**src/rtl/io_pkg.sv**
```systemverilog
// Shared opcode constants and sequencer state encoding for the I/O path.
// The control unit must decode the same opcode values.
package io_pkg;

  localparam logic [5:0] OP_IN   = 6'b001000;
  localparam logic [5:0] OP_OUT  = 6'b001001;
  localparam logic [5:0] OP_HALT = 6'b011001;

  typedef enum logic [2:0] {
    ST_RUN          = 3'd0,
    ST_WAIT_PRESS   = 3'd1,
    ST_WAIT_RELEASE = 3'd2,
    ST_COMMIT       = 3'd3,
    ST_HALTED       = 3'd4
  } io_state_t;

endpackage

```
**src/rtl/io_debounce.sv**
```systemverilog
// Button conditioner: two-flop synchronizer followed by a stability counter
// that flips the debounced level after DEBOUNCE_CYCLES disagreeing samples.
module io_debounce #(
  parameter int DEBOUNCE_CYCLES = 4
) (
  input  logic clock,
  input  logic reset,
  input  logic btn_raw_i,
  output logic btn_db_o
);

  localparam int CNT_W = (DEBOUNCE_CYCLES > 1) ? $clog2(DEBOUNCE_CYCLES) : 1;
  localparam logic [CNT_W-1:0] CNT_MAX = CNT_W'(DEBOUNCE_CYCLES - 1);
  localparam logic [CNT_W-1:0] CNT_ONE = CNT_W'(1);

  logic             sync1_q;
  logic             sync2_q;
  logic             db_q;
  logic             db_d;
  logic [CNT_W-1:0] cnt_q;
  logic [CNT_W-1:0] cnt_d;

  // Count consecutive samples that disagree with the debounced level.
  always_comb begin
    db_d  = db_q;
    cnt_d = {CNT_W{1'b0}};
    if (sync2_q != db_q) begin
      if (cnt_q == CNT_MAX) begin
        db_d  = ~db_q;
        cnt_d = {CNT_W{1'b0}};
      end else begin
        cnt_d = cnt_q + CNT_ONE;
      end
    end else begin
      cnt_d = {CNT_W{1'b0}};
    end
  end

  // Synchronizer and debounce state registers.
  always_ff @(posedge clock) begin
    if (reset) begin
      sync1_q <= 1'b0;
      sync2_q <= 1'b0;
      db_q    <= 1'b0;
      cnt_q   <= {CNT_W{1'b0}};
    end else begin
      sync1_q <= btn_raw_i;
      sync2_q <= sync1_q;
      db_q    <= db_d;
      cnt_q   <= cnt_d;
    end
  end

  assign btn_db_o = db_q;

endmodule

```
**src/rtl/io_sequencer.sv**
```systemverilog
// I/O and halt sequencer: stalls the PC on IN until a debounced press/release,
// latches OUT data to the display and parks the core on HALT.
module io_sequencer
  import io_pkg::*;
#(
  parameter int DATA_W          = 32,
  parameter int IN_W            = 16,
  parameter int DEBOUNCE_CYCLES = 4
) (
  input  logic              clock,
  input  logic              reset,
  input  logic [5:0]        opcode,
  input  logic              confirm_btn,
  input  logic [IN_W-1:0]   switches,
  input  logic [DATA_W-1:0] out_data,
  output logic              pc_enable,
  output logic              in_valid,
  output logic [DATA_W-1:0] in_data,
  output logic [DATA_W-1:0] display,
  output logic              waiting_input,
  output logic              halted
);

  io_state_t         state_q;
  logic [DATA_W-1:0] in_data_q;
  logic [DATA_W-1:0] display_q;
  logic              in_valid_q;
  logic              waiting_q;
  logic              halted_q;
  logic              btn_db_s;
  logic [DATA_W-1:0] sw_ext_s;
  logic              stall_op_s;

  io_debounce #(
    .DEBOUNCE_CYCLES(DEBOUNCE_CYCLES)
  ) u_debounce (
    .clock    (clock),
    .reset    (reset),
    .btn_raw_i(confirm_btn),
    .btn_db_o (btn_db_s)
  );

  // Zero-extend the switch bank; also valid when IN_W equals DATA_W.
  always_comb begin
    sw_ext_s           = {DATA_W{1'b0}};
    sw_ext_s[IN_W-1:0] = switches;
  end

  assign stall_op_s = (opcode == OP_IN) || (opcode == OP_HALT);

  // PC enable follows the current state; during reset only the opcode matters.
  always_comb begin
    pc_enable = 1'b0;
    if (reset) begin
      pc_enable = ~stall_op_s;
    end else begin
      case (state_q)
        ST_RUN:    pc_enable = ~stall_op_s;
        ST_COMMIT: pc_enable = 1'b1;
        default:   pc_enable = 1'b0;
      endcase
    end
  end

  // Sequencer FSM with registered status outputs and data latches.
  always_ff @(posedge clock) begin
    if (reset) begin
      state_q    <= ST_RUN;
      in_data_q  <= {DATA_W{1'b0}};
      display_q  <= {DATA_W{1'b0}};
      in_valid_q <= 1'b0;
      waiting_q  <= 1'b0;
      halted_q   <= 1'b0;
    end else begin
      case (state_q)
        ST_RUN: begin
          in_valid_q <= 1'b0;
          if (opcode == OP_IN) begin
            state_q   <= ST_WAIT_PRESS;
            waiting_q <= 1'b1;
          end else if (opcode == OP_HALT) begin
            state_q  <= ST_HALTED;
            halted_q <= 1'b1;
          end else if (opcode == OP_OUT) begin
            display_q <= out_data;
          end
        end
        ST_WAIT_PRESS: begin
          if (btn_db_s) begin
            in_data_q <= sw_ext_s;
            state_q   <= ST_WAIT_RELEASE;
          end
        end
        // Requiring release makes one press feed exactly one IN.
        ST_WAIT_RELEASE: begin
          if (!btn_db_s) begin
            state_q    <= ST_COMMIT;
            in_valid_q <= 1'b1;
            waiting_q  <= 1'b0;
          end
        end
        ST_COMMIT: begin
          state_q    <= ST_RUN;
          in_valid_q <= 1'b0;
        end
        ST_HALTED: begin
          halted_q <= 1'b1;
        end
        default: begin
          state_q    <= ST_RUN;
          in_valid_q <= 1'b0;
          waiting_q  <= 1'b0;
          halted_q   <= 1'b0;
        end
      endcase
    end
  end

  assign in_valid      = in_valid_q;
  assign in_data       = in_data_q;
  assign display       = display_q;
  assign waiting_input = waiting_q;
  assign halted        = halted_q;

endmodule

```
**config.mk**
```make
export PLATFORM = ihp-sg13g2
export DESIGN_NAME = io_sequencer
export DESIGN_NICKNAME = d
export VERILOG_FILES = /design/src/rtl/io_pkg.sv /design/src/rtl/io_debounce.sv /design/src/rtl/io_sequencer.sv
export SDC_FILE = /design/constraint.sdc
export NUM_CORES = 1
export LEC_CHECK = 0
export BUFFER_PORTS_ARGS = -buffer_cell sg13g2_buf_2
export CAP_MARGIN = 20
export CORE_MARGIN = 24
export CORE_UTILIZATION = 54
export CTS_CLUSTER_DIAMETER = 40
export CTS_CLUSTER_SIZE = 8
export DETAILED_ROUTE_END_ITERATION = 10
export PLACE_DENSITY = 0.88
export SLEW_MARGIN = 10
export SYNTH_ARGS = -nofsm -noshare
export SYNTH_HDL_FRONTEND = slang
export SYNTH_SLANG_ARGS = --single-unit
```
**constraint.sdc**
```tcl
create_clock -name clock -period 2.58 [get_ports clock]
set_clock_uncertainty 0.2 [all_clocks]
set_input_delay 0.258 -clock clock [delete_from_list [all_inputs] [get_ports clock]]
set_output_delay 0.258 -clock clock [all_outputs]
set_load 0.01 [all_outputs]
```
# Word-level counts from Yosys, hierarchy flattened
# Index checks and enable logic that the tools add are counted.
# word_totals
register_bits	59
out_inout_bits	68
wordCells	63
# classes
addsub	1
eq_ne	15
muxes	15
bitwise	9
reduce_logical	13
# op_table
cell	count
$eq A6 B4 Y1 const B	2
$mux W3	4
$pmux W3 S4	1
$not A1 Y1	9
$reduce_or A3 Y1	3
$ne A2 B2 Y1 const B	4
$reduce_and A4 Y1	2
$eq A3 B2 Y1 const B	2
$eq A6 B5 Y1 const B	1
$mux W1	6
$pmux W1 S3	2
$reduce_and A2 Y1	3
$reduce_and A3 Y1	2
$pmux W1 S2	2
$eq A3 B1 Y1 const B	1
$eq A3 B3 Y1 const B	1
$logic_not A3 Y1	1
$ne A3 B3 Y1 const B	1
$add A2 B1 Y2 const B	1
$eq A2 B2 Y1 const B	1
$ne A2 B1 Y1 const B	1
$reduce_or A2 Y1	1
$logic_or A1 B1 Y1	1
$ne A1 B1 Y1	1

# Logic depth before layout (Yosys ltp)
# Gate-level depths: netlist (run 1).
# depth
depth_word	5
ltp_mapped	7
depth_no_buf	4

# Cells and area by module
# Synthesis (run 1) repeated with hierarchy kept, for this count alone.
# unflattened
hier_cells	293
area_unflattened_um2	5339.7
# by_module_without_submodules
mod	n_inst	cells_each	area_each_um2	seq_area_each_um2
io_sequencer	1	277	4989.5	2645.4
io_debounce	1	16	350.2	244.9

# Least setup slack after synthesis (run 1)
# OpenSTA, ideal clock, no wires.
# synth_path
path_type	input to register
startpoint	input opcode[3]
endpoint	register display_q[0] (netlist: display[0])
arrival_ps	866
setup_slack_ps	1386
stages	6
path_buffers	2
path_cell_list	nor2b_1 and4_1 buf_8 buf_16 nand2_2 a21oi_2
# synth_between
elab_chain_cells	3
word_cells_on_any_way	6
# synth_lines
element	line	rtl
start: declaration	io_sequencer.sv:12	input logic [5:0] opcode,
$eq A6 B5 Y1 or $eq A6 B4 Y1 (tied branches)	io_sequencer.sv:81, io_sequencer.sv:78	
$not A1 Y1 (no source line)	--	
$reduce_and A4 Y1 (no source line) *	--	
end signal: assignment	io_sequencer.sv:70	display_q <= {DATA_W{1'b0}};
end signal: assignment	io_sequencer.sv:85	display_q <= out_data;
end: declaration	io_sequencer.sv:26	logic [DATA_W-1:0] display_q;
# Mark *: on every way between the ends. The rest lies on a longest branch, timed or not.
# A chain may end at the register's enable or synchronous reset.

# Worst setup path after layout (run 1)
# layout_path
startpoint	register state_q[0]
endpoint	output pc_enable
# layout_between
elab_chain_cells	3
word_cells_on_any_way	4
# layout_lines
element	line	rtl
start: declaration	io_sequencer.sv:24	io_state_t state_q;
start signal: assignment	io_sequencer.sv:68	state_q <= ST_RUN;
start signal: assignment	io_sequencer.sv:79	state_q <= ST_WAIT_PRESS;
start signal: assignment	io_sequencer.sv:82	state_q <= ST_HALTED;
$eq A3 B2 Y1 or $logic_not A3 Y1 (tied branches)	io_sequencer.sv:57	case (state_q)
$pmux W1 S2 *	io_sequencer.sv:57	
$mux W1 *	io_sequencer.sv:54	if (reset) begin
end: declaration	io_sequencer.sv:16	output logic pc_enable,
# Marks and branches as above.

==> out/metrics.yaml, run 1 <==
min_path_type: "input pin to register"
fillCellCount: 342
overflow: 0
end_kind: "output port"
whs_path_depth: 3
grt_use_total_pct: 8.74
setup_viol: 0
synth-xor-area-share_pct: 0.826
dieArea_um2: 21600
rrSetupSlack_ns: 0.98
dieHeight_um: 147
gp_congestion: 0.552
rows: 25
cts_root_buf: "buf_4"
worstSetupPathType: "register to output port"
dr.pass1.iters: 4
synth-main-ff-cell: "dfrbpq_1"
drive_gt1_share_pct: 35.1
yosys_warnings: 1
cts_buffer_depth: 2
final_hold_viol_count: 0
cp.arrival_ns: 1.14
violations: "fanout limit"
r2r-end: "display[31]"
cp-start-kind: "register"
synth_comb_area_leader: "simple AND/OR/NAND/NOR gates"
status: "complete, but fails checks"
cts_made_buffers: 17
drcViolationCount: 0
vdd_drop_max_v: 0.00381
avgRoutedWirePerCell_um: 25.2
worstPathMaxFanout: 8
r2r_cells: 5
drv_cap: 0
synth_seq_cells: 59
r2r-start: "state_q[2]"
syn-cell-area_um2: 5270
yosys-mux-area-fraction_pct: 0
antenna_found_initial: 0
leakagePower_nw: 163
cts_tree: "done"
nNetsFinal: 587
timing.fmax_ghz: 0.624
core-area_um2: 9300
min_from: "reset"
power_density_nw_per_um2: 273
slew_violations: 0
dp_hpwl_um: 9620
io_pins: 125
final.min_clock_period_ns: 1.60
die_w_um: 147
grt_pass1_vias: 2804
min_to: "in_data[0]"
numClockSinks: 59
layout_common_cells: "108 x buf_2, 69 x nand2_1, 59 x dfrbpq_1, 59 x tiehi, 49 x dlygate4sd3_1"
syn_inst: 294
place_ws_ns: 0.942
routed_wl_um: 13500
grt_max_degree: 17
vias: 2658
insertion_delay_ns: 0.32
ys_seq_area_share_pct: 54.8
synthDistinctLibCells: 29
portBuffers: 108
ctsHtreeMaxLevel: 4
max_slew_margin_pct: 85.5
rsz0062_at_grt: "false"
antenna_cells: 0
drv_fanout: 1
critPathRequiredTime_ns: 2.12
fin_crit_sh_pct: 62.1
cts_resized: 0
post-cts-setup-buffer-count: 0
tns_ns: 0
hold_buffers: 49
detail_route.iter0.violations: 227
synth-simple-area-share_pct: 21.4
grt_pass1_wl_um: 20300
initial_core_util_pct: 56.7
final.setup.worst_slack_ns: 0.978
synth_area_per_cell_um2: 17.9
taps: 0
clk_pin_slew_worst_paths_ns: 0.03
synth_compound_area_share_pct: 14.2
via_per_inst: 4.99
syn_to_final_growth_pct: 46.5
tightest_slew_ns: 0.363
ant_nets: 0
layout_commonest_cell: "buf_2"
[how the worst max path moves through the flow]
stage,depth (start not counted),from,slack (ns),endpoint
after global placement,6,opcode[5],1.01,display[31]
after CTS,5,state_q[0],0.97,pc_enable
after global routing,5,state_q[0],0.88,pc_enable
after detailed placement,6,opcode[3],0.94,display[31]
after floorplan,6,opcode[3],1.39,display[0]
final,5,state_q[0],0.98,pc_enable
[Yosys cell counts, types with 3 or more instances]
master / count / share of area (%)
or2_1: 3 / 0.52
a21oi_1: 25 / 4.3
a21o_1: 3 / 0.72
buf_2: 3 / 0.52
o21ai_1: 4 / 0.69
nor2_1: 8 / 1.1
buf_4: 4 / 1.1
nand2_1: 69 / 9.5
xnor2_1: 3 / 0.83
nand2_2: 30 / 6.2
buf_16: 3 / 2.6
nor2b_1: 4 / 0.69
dfrbpq_1: 59 / 55
a21oi_2: 30 / 8.3
nand3_1: 3 / 0.52
nand2b_1: 3 / 0.52
nor3_1: 3 / 0.52
buf_1: 24 / 3.3
[sequential cells by signal, summed over array words and instances (netlist names)]
register / cells
u_debounce.sync2_q: 1
u_debounce.btn_db_o: 1
state_q: 3
waiting_input: 1
u_debounce.sync1_q: 1
halted: 1
in_valid: 1
u_debounce.cnt_q: 2
in_data: 16
display: 32
[cell families (layout without fill, tap and decap cells)]
kind of cell           Yosys count  after routing
flip-flops                      59             59
XOR/XNOR                         3              3
AO/OA/AOI/OAI                   63             63
buffers and inverters           37            203
other                            2             75
AND/OR/NAND/NOR                130            130
[layout make-up]
class / count / area (um^2) / area share [%]
clock inverter: 5 / 27.2 / 0.352
clock buffer: 17 / 392 / 5.07
multi-input combinational: 196 / 1920 / 24.8
sequential: 59 / 2890 / 37.4
tie: 75 / 544 / 7.05
timing repair buffer: 180 / 1950 / 25.2
inverter: 1 / 5.44 / 0.0705
[worst max-delay path: stages, from the launching register on]
cell and delay [ns]:
dfrbpq_1 0.18, buf_1 0.14, nor2_1 0.19, a22oi_1 0.10, o21ai_1 0.10, buf_2 0.11
[power by group]
part / internal, mW / switching (mW)
sequential: 1.25 / 0.00226
clock: 0.471 / 0.262
combinational: 0.0716 / 0.0581
[metrics by stage]
stage | cells | instance area (um^2) | hold WS (ns) | utilization, % | power (mW)
after floorplan | 367 | 5800 | 0.0464 | - | 1.30
after global placement | 462 | 6510 | 0.0489 | 70.0 | 1.33
after detailed placement | 462 | 6510 | 0.0502 | 70.0 | 1.34
after CTS | 533 | 7730 | 0.0369 | 83.1 | 2.11
after global routing | 533 | 7730 | 0.0311 | 83.1 | 2.18
final | 533 | 7730 | 0.0418 | 83.1 | 2.11
[per-layer routing]
layer	vias up	wire length (um)	GRT usage (%)	part of all wire (%)
Metal2	1199	7580	23.3	56
Metal4	0	395	0.404	2.9
Metal3	66	5470	12.6	41
Metal5	-	0	0	0
Metal1	1393	-	-	-
Power figures use the tool's default switching activity.
==> inputs of run 2 (changes only) <==
Settings changed: CORE_UTILIZATION 54 to 45, PLACE_DENSITY 0.88 to 0.78.
Clock period 2.58 ns to 1.4 ns, I/O delays scaled along.
==> run 2 against run 1 <==
Compared with the run above: the flow still finishes with violations (fanout limit); first-iteration DRC count down 37%; clock power up 84%; power up 85%; clock-buffer cell count unchanged; critical endpoint is now state_q[0]; largest cell class unchanged; largest power group unchanged.
==> out/metrics.yaml, run 2 (synthesis gave the netlist of run 1 again) <==
dp.cells: 470  # +1.7%
total_power_mw: 3.90  # +85%
grt_pass1_wl_um: 19500  # -4.3%
leakagePower_nw: 257  # +58%
fin_crit_sh_pct: 96.4
largest_register_ffs: 32  # unchanged
grt_use_metal3_pct: 10.8  # -1.8 points
taps: 0  # unchanged
insertion_delay_ns: 0.33  # about the same
p_sw_share_pct: 15.2  # -0.072 points
vias: 2608  # -1.9%
grt_pass1_vias: 2663  # -5.0%
drv_cap: 0  # unchanged
p_sw_mw: 0.592  # +84%
tightest_slew_ns: 0.245  # -0.118 ns
syn_to_final_growth_pct: 50.4
fin_cells: 545  # +2.3%
dieArea_um2: 24400  # +13%
cts_made_buffers: 17  # unchanged
max_slew_margin_pct: 90.2  # +4.7 points
status: "complete, but fails checks"
cp-start-kind: "input pin"
vdd_drop_max_v: 0.00623  # +63%
io_pins: 125  # unchanged
layout_common_cells: "112 x buf_2, 69 x nand2_1, 59 x tiehi"
detail_route.iter0.violations: 142  # -37%
power_density_nw_per_um2: 492  # +80%
rows: 27  # +8.0%
ant_nets: 0  # unchanged
dr.pass1.iters: 4  # unchanged
ctsHtreeMaxLevel: 4  # unchanged
overflow: 0  # unchanged
use_metal2_pct: 20.1  # -3.2 points
grtUsagemetal4_pct: 0  # -0.40 points
clk_pin_slew_worst_paths_ns: 0.03  # about the same
final_hold_viol_count: 0  # unchanged
drcViolationCount: 0  # unchanged
drv_fanout: 1  # unchanged
final_core_util_pct: 71.9  # -11 points
place_ws_ns: 0.0751  # -0.866 ns
clockPowerShare_pct: 34.7  # about the same
post-cts-setup-buffer-count: 0  # unchanged
numClockSinks: 59  # unchanged
cts_tree: "done"
layout_commonest_cell: "buf_2"
initial_core_util_pct: 47.8  # -8.9 points
drive_gt1_share_pct: 36.3  # +1.2 points
critPathRequiredTime_ns: 1.39  # -0.73 ns
worstPathMaxFanout: 4  # -4
timing.fmax_ghz: 0.741
portBuffers: 108  # unchanged
intPower_mw: 3.31  # +85%
cp.arrival_ns: 1.34  # +0.20 ns
power_frac_seq_pct: 59.0  # about the same
antenna_cells: 0  # unchanged
core-area_um2: 11000  # +19%
worstSetupPathType: "input pin to register"
min_path_type: "input pin to register"
antenna_found_initial: 0  # unchanged
via_per_inst: 4.79  # -4.0%
end_kind: "register"
final.setup.worst_slack_ns: 0.0506  # -0.928 ns
gp_congestion: 0.577  # +4.4%
die_w_um: 156  # +6.4%
final.min_clock_period_ns: 1.35
p_comb_share_pct: 6.4  # +0.3 points
slew_violations: 0  # unchanged
routed_wl_um: 13200  # -1.5%
grt_use_total_pct: 7.47  # -1.3 points
cts_root_buf: "buf_4"
dieHeight_um: 156  # +6.4%
avgRoutedWirePerCell_um: 24.3  # -3.7%
cts_buffer_depth: 2  # unchanged
dp_hpwl_um: 9830  # +2.2%
busiest_layer: "Metal2"
grt_max_degree: 17  # unchanged
nNetsFinal: 599  # +2.0%
violations: "fanout limit"
setup_viol: 0  # unchanged
## run 2: changes by cell type in the layout (fill, tap and decap cells not counted)
cell | previous run | this run
dlygate4sd3_1 | 49 | 53
buf_4 | 1 | 4
dfrbpq_2 | 0 | 1
buf_2 | 108 | 112
dfrbpq_1 | 59 | 58
buf_8 | 16 | 19
buf_1 | 23 | 21
## run 2: power by group through the flow
stage          registers (mW)  clock network [mW]  logic, mW
3_3_place_gp             2.32                   0      0.144
2_1_floorplan            2.32                   0     0.0779
3_5_place_dp             2.32                   0      0.147
6_report                 2.30                1.35      0.248
4_1_cts                  2.30                1.38      0.238
5_1_grt                  2.30                1.45      0.269
## run 2: final timing paths
check | from | endpoint | slack (ns) | depth (start not counted)
hold / removal | opcode[2] | waiting_input | 0.06 | 6
setup reg to reg | state_q[0] | in_data[0] | 0.11 | 6
hold reg to reg | u_debounce.sync1_q | u_debounce.sync2_q | 0.06 | 1
setup / recovery | opcode[0] | state_q[0] | 0.05 | 7
## run 2: critical path, stage by stage
cell           delay, ns
buf_2               0.08
dlygate4sd3_1       0.40
nor2_1              0.05
dlygate4sd3_1       0.37
and3_1              0.14
a21oi_1             0.07
nor2_1              0.09
## run 2: metal layers
| metal | vias up | routed length (um) |
|---|---|---|
| Metal3 | 51 | 5330 |
| Metal2 | 1142 | 7710 |
| Metal1 | 1415 | - |
| Metal5 | - | 0 |
| Metal4 | 0 | 209 |
## run 2: cell type report
cell class              instances  area, um^2
multi-input cells             196        1920
fillers                       501        3090
inverters                       1        5.44
tie cells                      75         544
clock inverters                 5        27.2
clock buffers                  17         392
flip-flops and latches         59        2890
repair buffers                192        2150
## run 2: repair_timing
action	CTS	global route
hold buffers	53	0
endpoints found under the setup margin	1	8
resized for setup	1	4
endpoints found under the hold margin	54	0
## run 2: through the flow
| step | hold WS, ns | cell area, um^2 | TNS [ns] |
|---|---|---|---|
| finish | 0.0551 | 7930 | 0 |
| global route | 0.0677 | 7930 | -0.0184 |
| CTS | 0.0441 | 7910 | 0 |
| detailed placement | 0.0478 | 6620 | 0 |
| global placement | 0.0503 | 6620 | 0 |
| floorplan | 0.0301 | 5800 | 0 |
==> inputs of run 3 (changes only) <==
Settings changed: PLACE_DENSITY 0.78 to 0.77, SYNTH_HIERARCHICAL set to 1.
==> run 3 against run 2 <==
Compared with the run above: the flow finishes with violations (hold timing, fanout limit, setup timing); global-route usage hardly changed; synthesized cell count down 0.34%; die area rose by 0.88%; critical endpoint unchanged.
==> out/metrics.yaml, run 3 <==
status: "complete, but fails checks"
violations: "hold timing, fanout limit, setup timing"
rrSetupSlack_ns: 0  # -0.11 ns
design_area_um2: 8020  # +1.1%
final.min_clock_period_ns: 1.41  # +0.0585 ns
routed_wl_um: 13200  # -0.28%
dp_hpwl_um: 9430  # -4.1%
crit_family: "buffers and inverters"
grt_use_total_pct: 7.43  # -0.047 points
ctsHtreeMaxLevel: 4  # unchanged
final.setup.worst_slack_ns: -0.00784  # -0.0585 ns
drv_cap: 0  # unchanged
synthTopCellsByCount: "70 x nand2_1, 59 x dfrbpq_1, 30 x a21oi_2, 30 x nand2_2, 24 x a21oi_1"
io_pins: 125  # unchanged
vias: 2613  # +0.19%
critPathRequiredTime_ns: 1.37  # -0.02 ns
clk_pin_slew_worst_paths_ns: 0.03  # about the same
path_cells: "buf_2 > dlygate4sd3_1 > nor3_1 > dlygate4sd3_1 > nand3_1 > a221oi_1"
grt_pass1_wl_um: 19500  # +0.18%
dieArea_um2: 24600  # +0.88%
tns_ns: -0.00784  # -0.00784 ns
portBuffers: 108  # unchanged
min_path_type: "input pin to register"
synth_top_area_share_pct: 54.1  # -0.69 points
worstPathMaxFanout: 3  # -1
synthDistinctLibCells: 30  # +3.4%
synth-simple-area-share_pct: 20.8  # -0.61 points
tightest_slew_ns: 0.188  # -0.0572 ns
yosys_warnings: 4  # +3
synth_seq_cells: 59  # unchanged
leakagePower_nw: 281  # +9.3%
numClockSinks: 59  # unchanged
setup_viol: 1  # +1
syn_inst: 293  # -0.34%
yosys-mux-area-fraction_pct: 0  # unchanged
fin_crit_sh_pct: 101  # +4.2 points
cp.arrival_ns: 1.38  # +0.04 ns
total_power_mw: 3.91  # +0.41%
synth_area_leaders: "dfrbpq_1 54%, nand2_1 9.5%, a21oi_2 8.2%, nand2_2 6.1%, buf_16 4.2%"
nNetsFinal: 604  # +0.83%
antenna_found_initial: 0  # unchanged
synth_area_per_cell_um2: 18.2  # +1.6%
grt_pass1_vias: 2739  # +2.9%
timing.fmax_ghz: 0.710  # -4.2%
synth-xor-area-share_pct: 1.09  # +0.26 points
place_ws_ns: 0.0325  # -0.0426 ns
layout_commonest_cell: "buf_2"
worstSetupPathType: "input pin to register"
syn-cell-area_um2: 5340  # +1.3%
synth-main-ff-cell: "dfrbpq_1"
fin_cells: 550  # +0.92%
taps: 0  # unchanged
dieHeight_um: 157  # +0.44%
cts_root_buf: "buf_4"
die_w_um: 157  # +0.44%
rows: 28  # +3.7%
via_per_inst: 4.75  # -0.72%
drcViolationCount: 0  # unchanged
max_slew_margin_pct: 92.5  # +2.3 points
avgRoutedWirePerCell_um: 24.0  # -1.2%
grt_max_degree: 17  # unchanged
slew_violations: 0  # unchanged
end_kind: "register"
layout_common_cells: "119 x buf_2, 70 x nand2_1, 59 x tiehi"
cts_buffer_depth: 2  # unchanged
core-area_um2: 11500  # +4.2%
ys_seq_area_share_pct: 54.1  # -0.69 points
fillCellCount: 530  # +5.8%
cp-start-kind: "input pin"
final_hold_viol_count: 3  # +3
synthMostInstantiatedCell: "nand2_1"
final_core_util_pct: 69.8  # -2.1 points
rsz0062_at_grt: "true"
ant_nets: 0  # unchanged
path_buf_inv: 3  # unchanged
drive_gt1_share_pct: 38.2  # +1.9 points
synth_top_cell_by_area: "dfrbpq_1"
synth_comb_area_leader: "simple AND/OR/NAND/NOR gates"
cts_tree: "done"
detail_route.iter0.violations: 133  # -6.3%
drv_fanout: 1  # unchanged
largest_register_ffs: 32  # unchanged
placed_area_um2: 6560  # -0.90%
antenna_cells: 0  # unchanged
syn_to_final_growth_pct: 50.2
vdd_drop_max_v: 0.0126  # +100%
initial_core_util_pct: 46.5  # -1.3 points
insertion_delay_ns: 0.33  # about the same
crit_top_cell: "dlygate4sd3_1"
crit_slowest_cell: "dlygate4sd3_1"
power_density_nw_per_um2: 488  # -0.71%
overflow: 0  # unchanged
gp_congestion: 0.529  # -8.3%
slowest_delay_ns: 0.40  # about the same
synth_compound_area_share_pct: 13.6  # -0.59 points
dp.cells: 464  # -1.3%
hold_slack_ns: -0.0113  # -0.0664 ns
cts_made_buffers: 17  # unchanged
dr.pass1.iters: 4  # unchanged
run 3: per-layer routing:
metal | global-route usage, % | up-vias | wire [um]
Metal2 | 19.7 | 1141 | 7640
Metal4 | 0.150 | 0 | 347
Metal3 | 10.9 | 46 | 5220
Metal5 | 0 | - | 0
Metal1 | - | 1426 | -
run 3: layout make-up:
type	instances	area, um^2	area share (%)
Clock buffer	17	392	4.89
Clock inverter	5	27.2	0.339
Inverter	3	16.3	0.204
Multi-Input combinational cell	192	1900	23.7
Sequential cell	59	2890	36.1
Tie cell	75	544	6.79
Timing Repair Buffer	199	2240	27.9
run 3: worst reg2reg max path, stage by stage (launching register included):
cell,delay [ns]
dfrbpq_2,0.20
buf_8,0.09
nor3_1,0.09
dlygate4sd3_1,0.40
nand3_1,0.11
a221oi_1,0.17
run 3: kinds of logic after synthesis:
group                     after synthesis
and+or+nand+nor                       127
AOI/OAI and AO/OA                      61
DFF                                    59
buffers and inverters                  39
xor gates and xnor gates                4
other                                   3
run 3: where the power goes:
part | internal, mW | switching, mW
sequential | 2.29 | 0.00408
clock | 0.869 | 0.489
combinational | 0.148 | 0.108
total | 3.31 | 0.601
run 3: path summary, 6_finish.rpt:
check | startpoint | endpoint | depth (start not counted)
setup / recovery | opcode[4] | state_q[0] | 6
hold / removal | opcode[4] | display[28] | 5
setup reg to reg | state_q[1] | state_q[0] | 5
hold reg to reg | u_debounce/sync1_q | u_debounce/sync2_q | 1
run 3: timing repair:
action                                 in CTS  in global routing
gates resized for setup                     6                  7
endpoints found under the hold margin      59                  0
gates cloned                                0                  0
pin swaps                                   2                  5
hold buffers                               58                  0
setup buffers                               0                  6
setup endpoints to repair                   1                 38
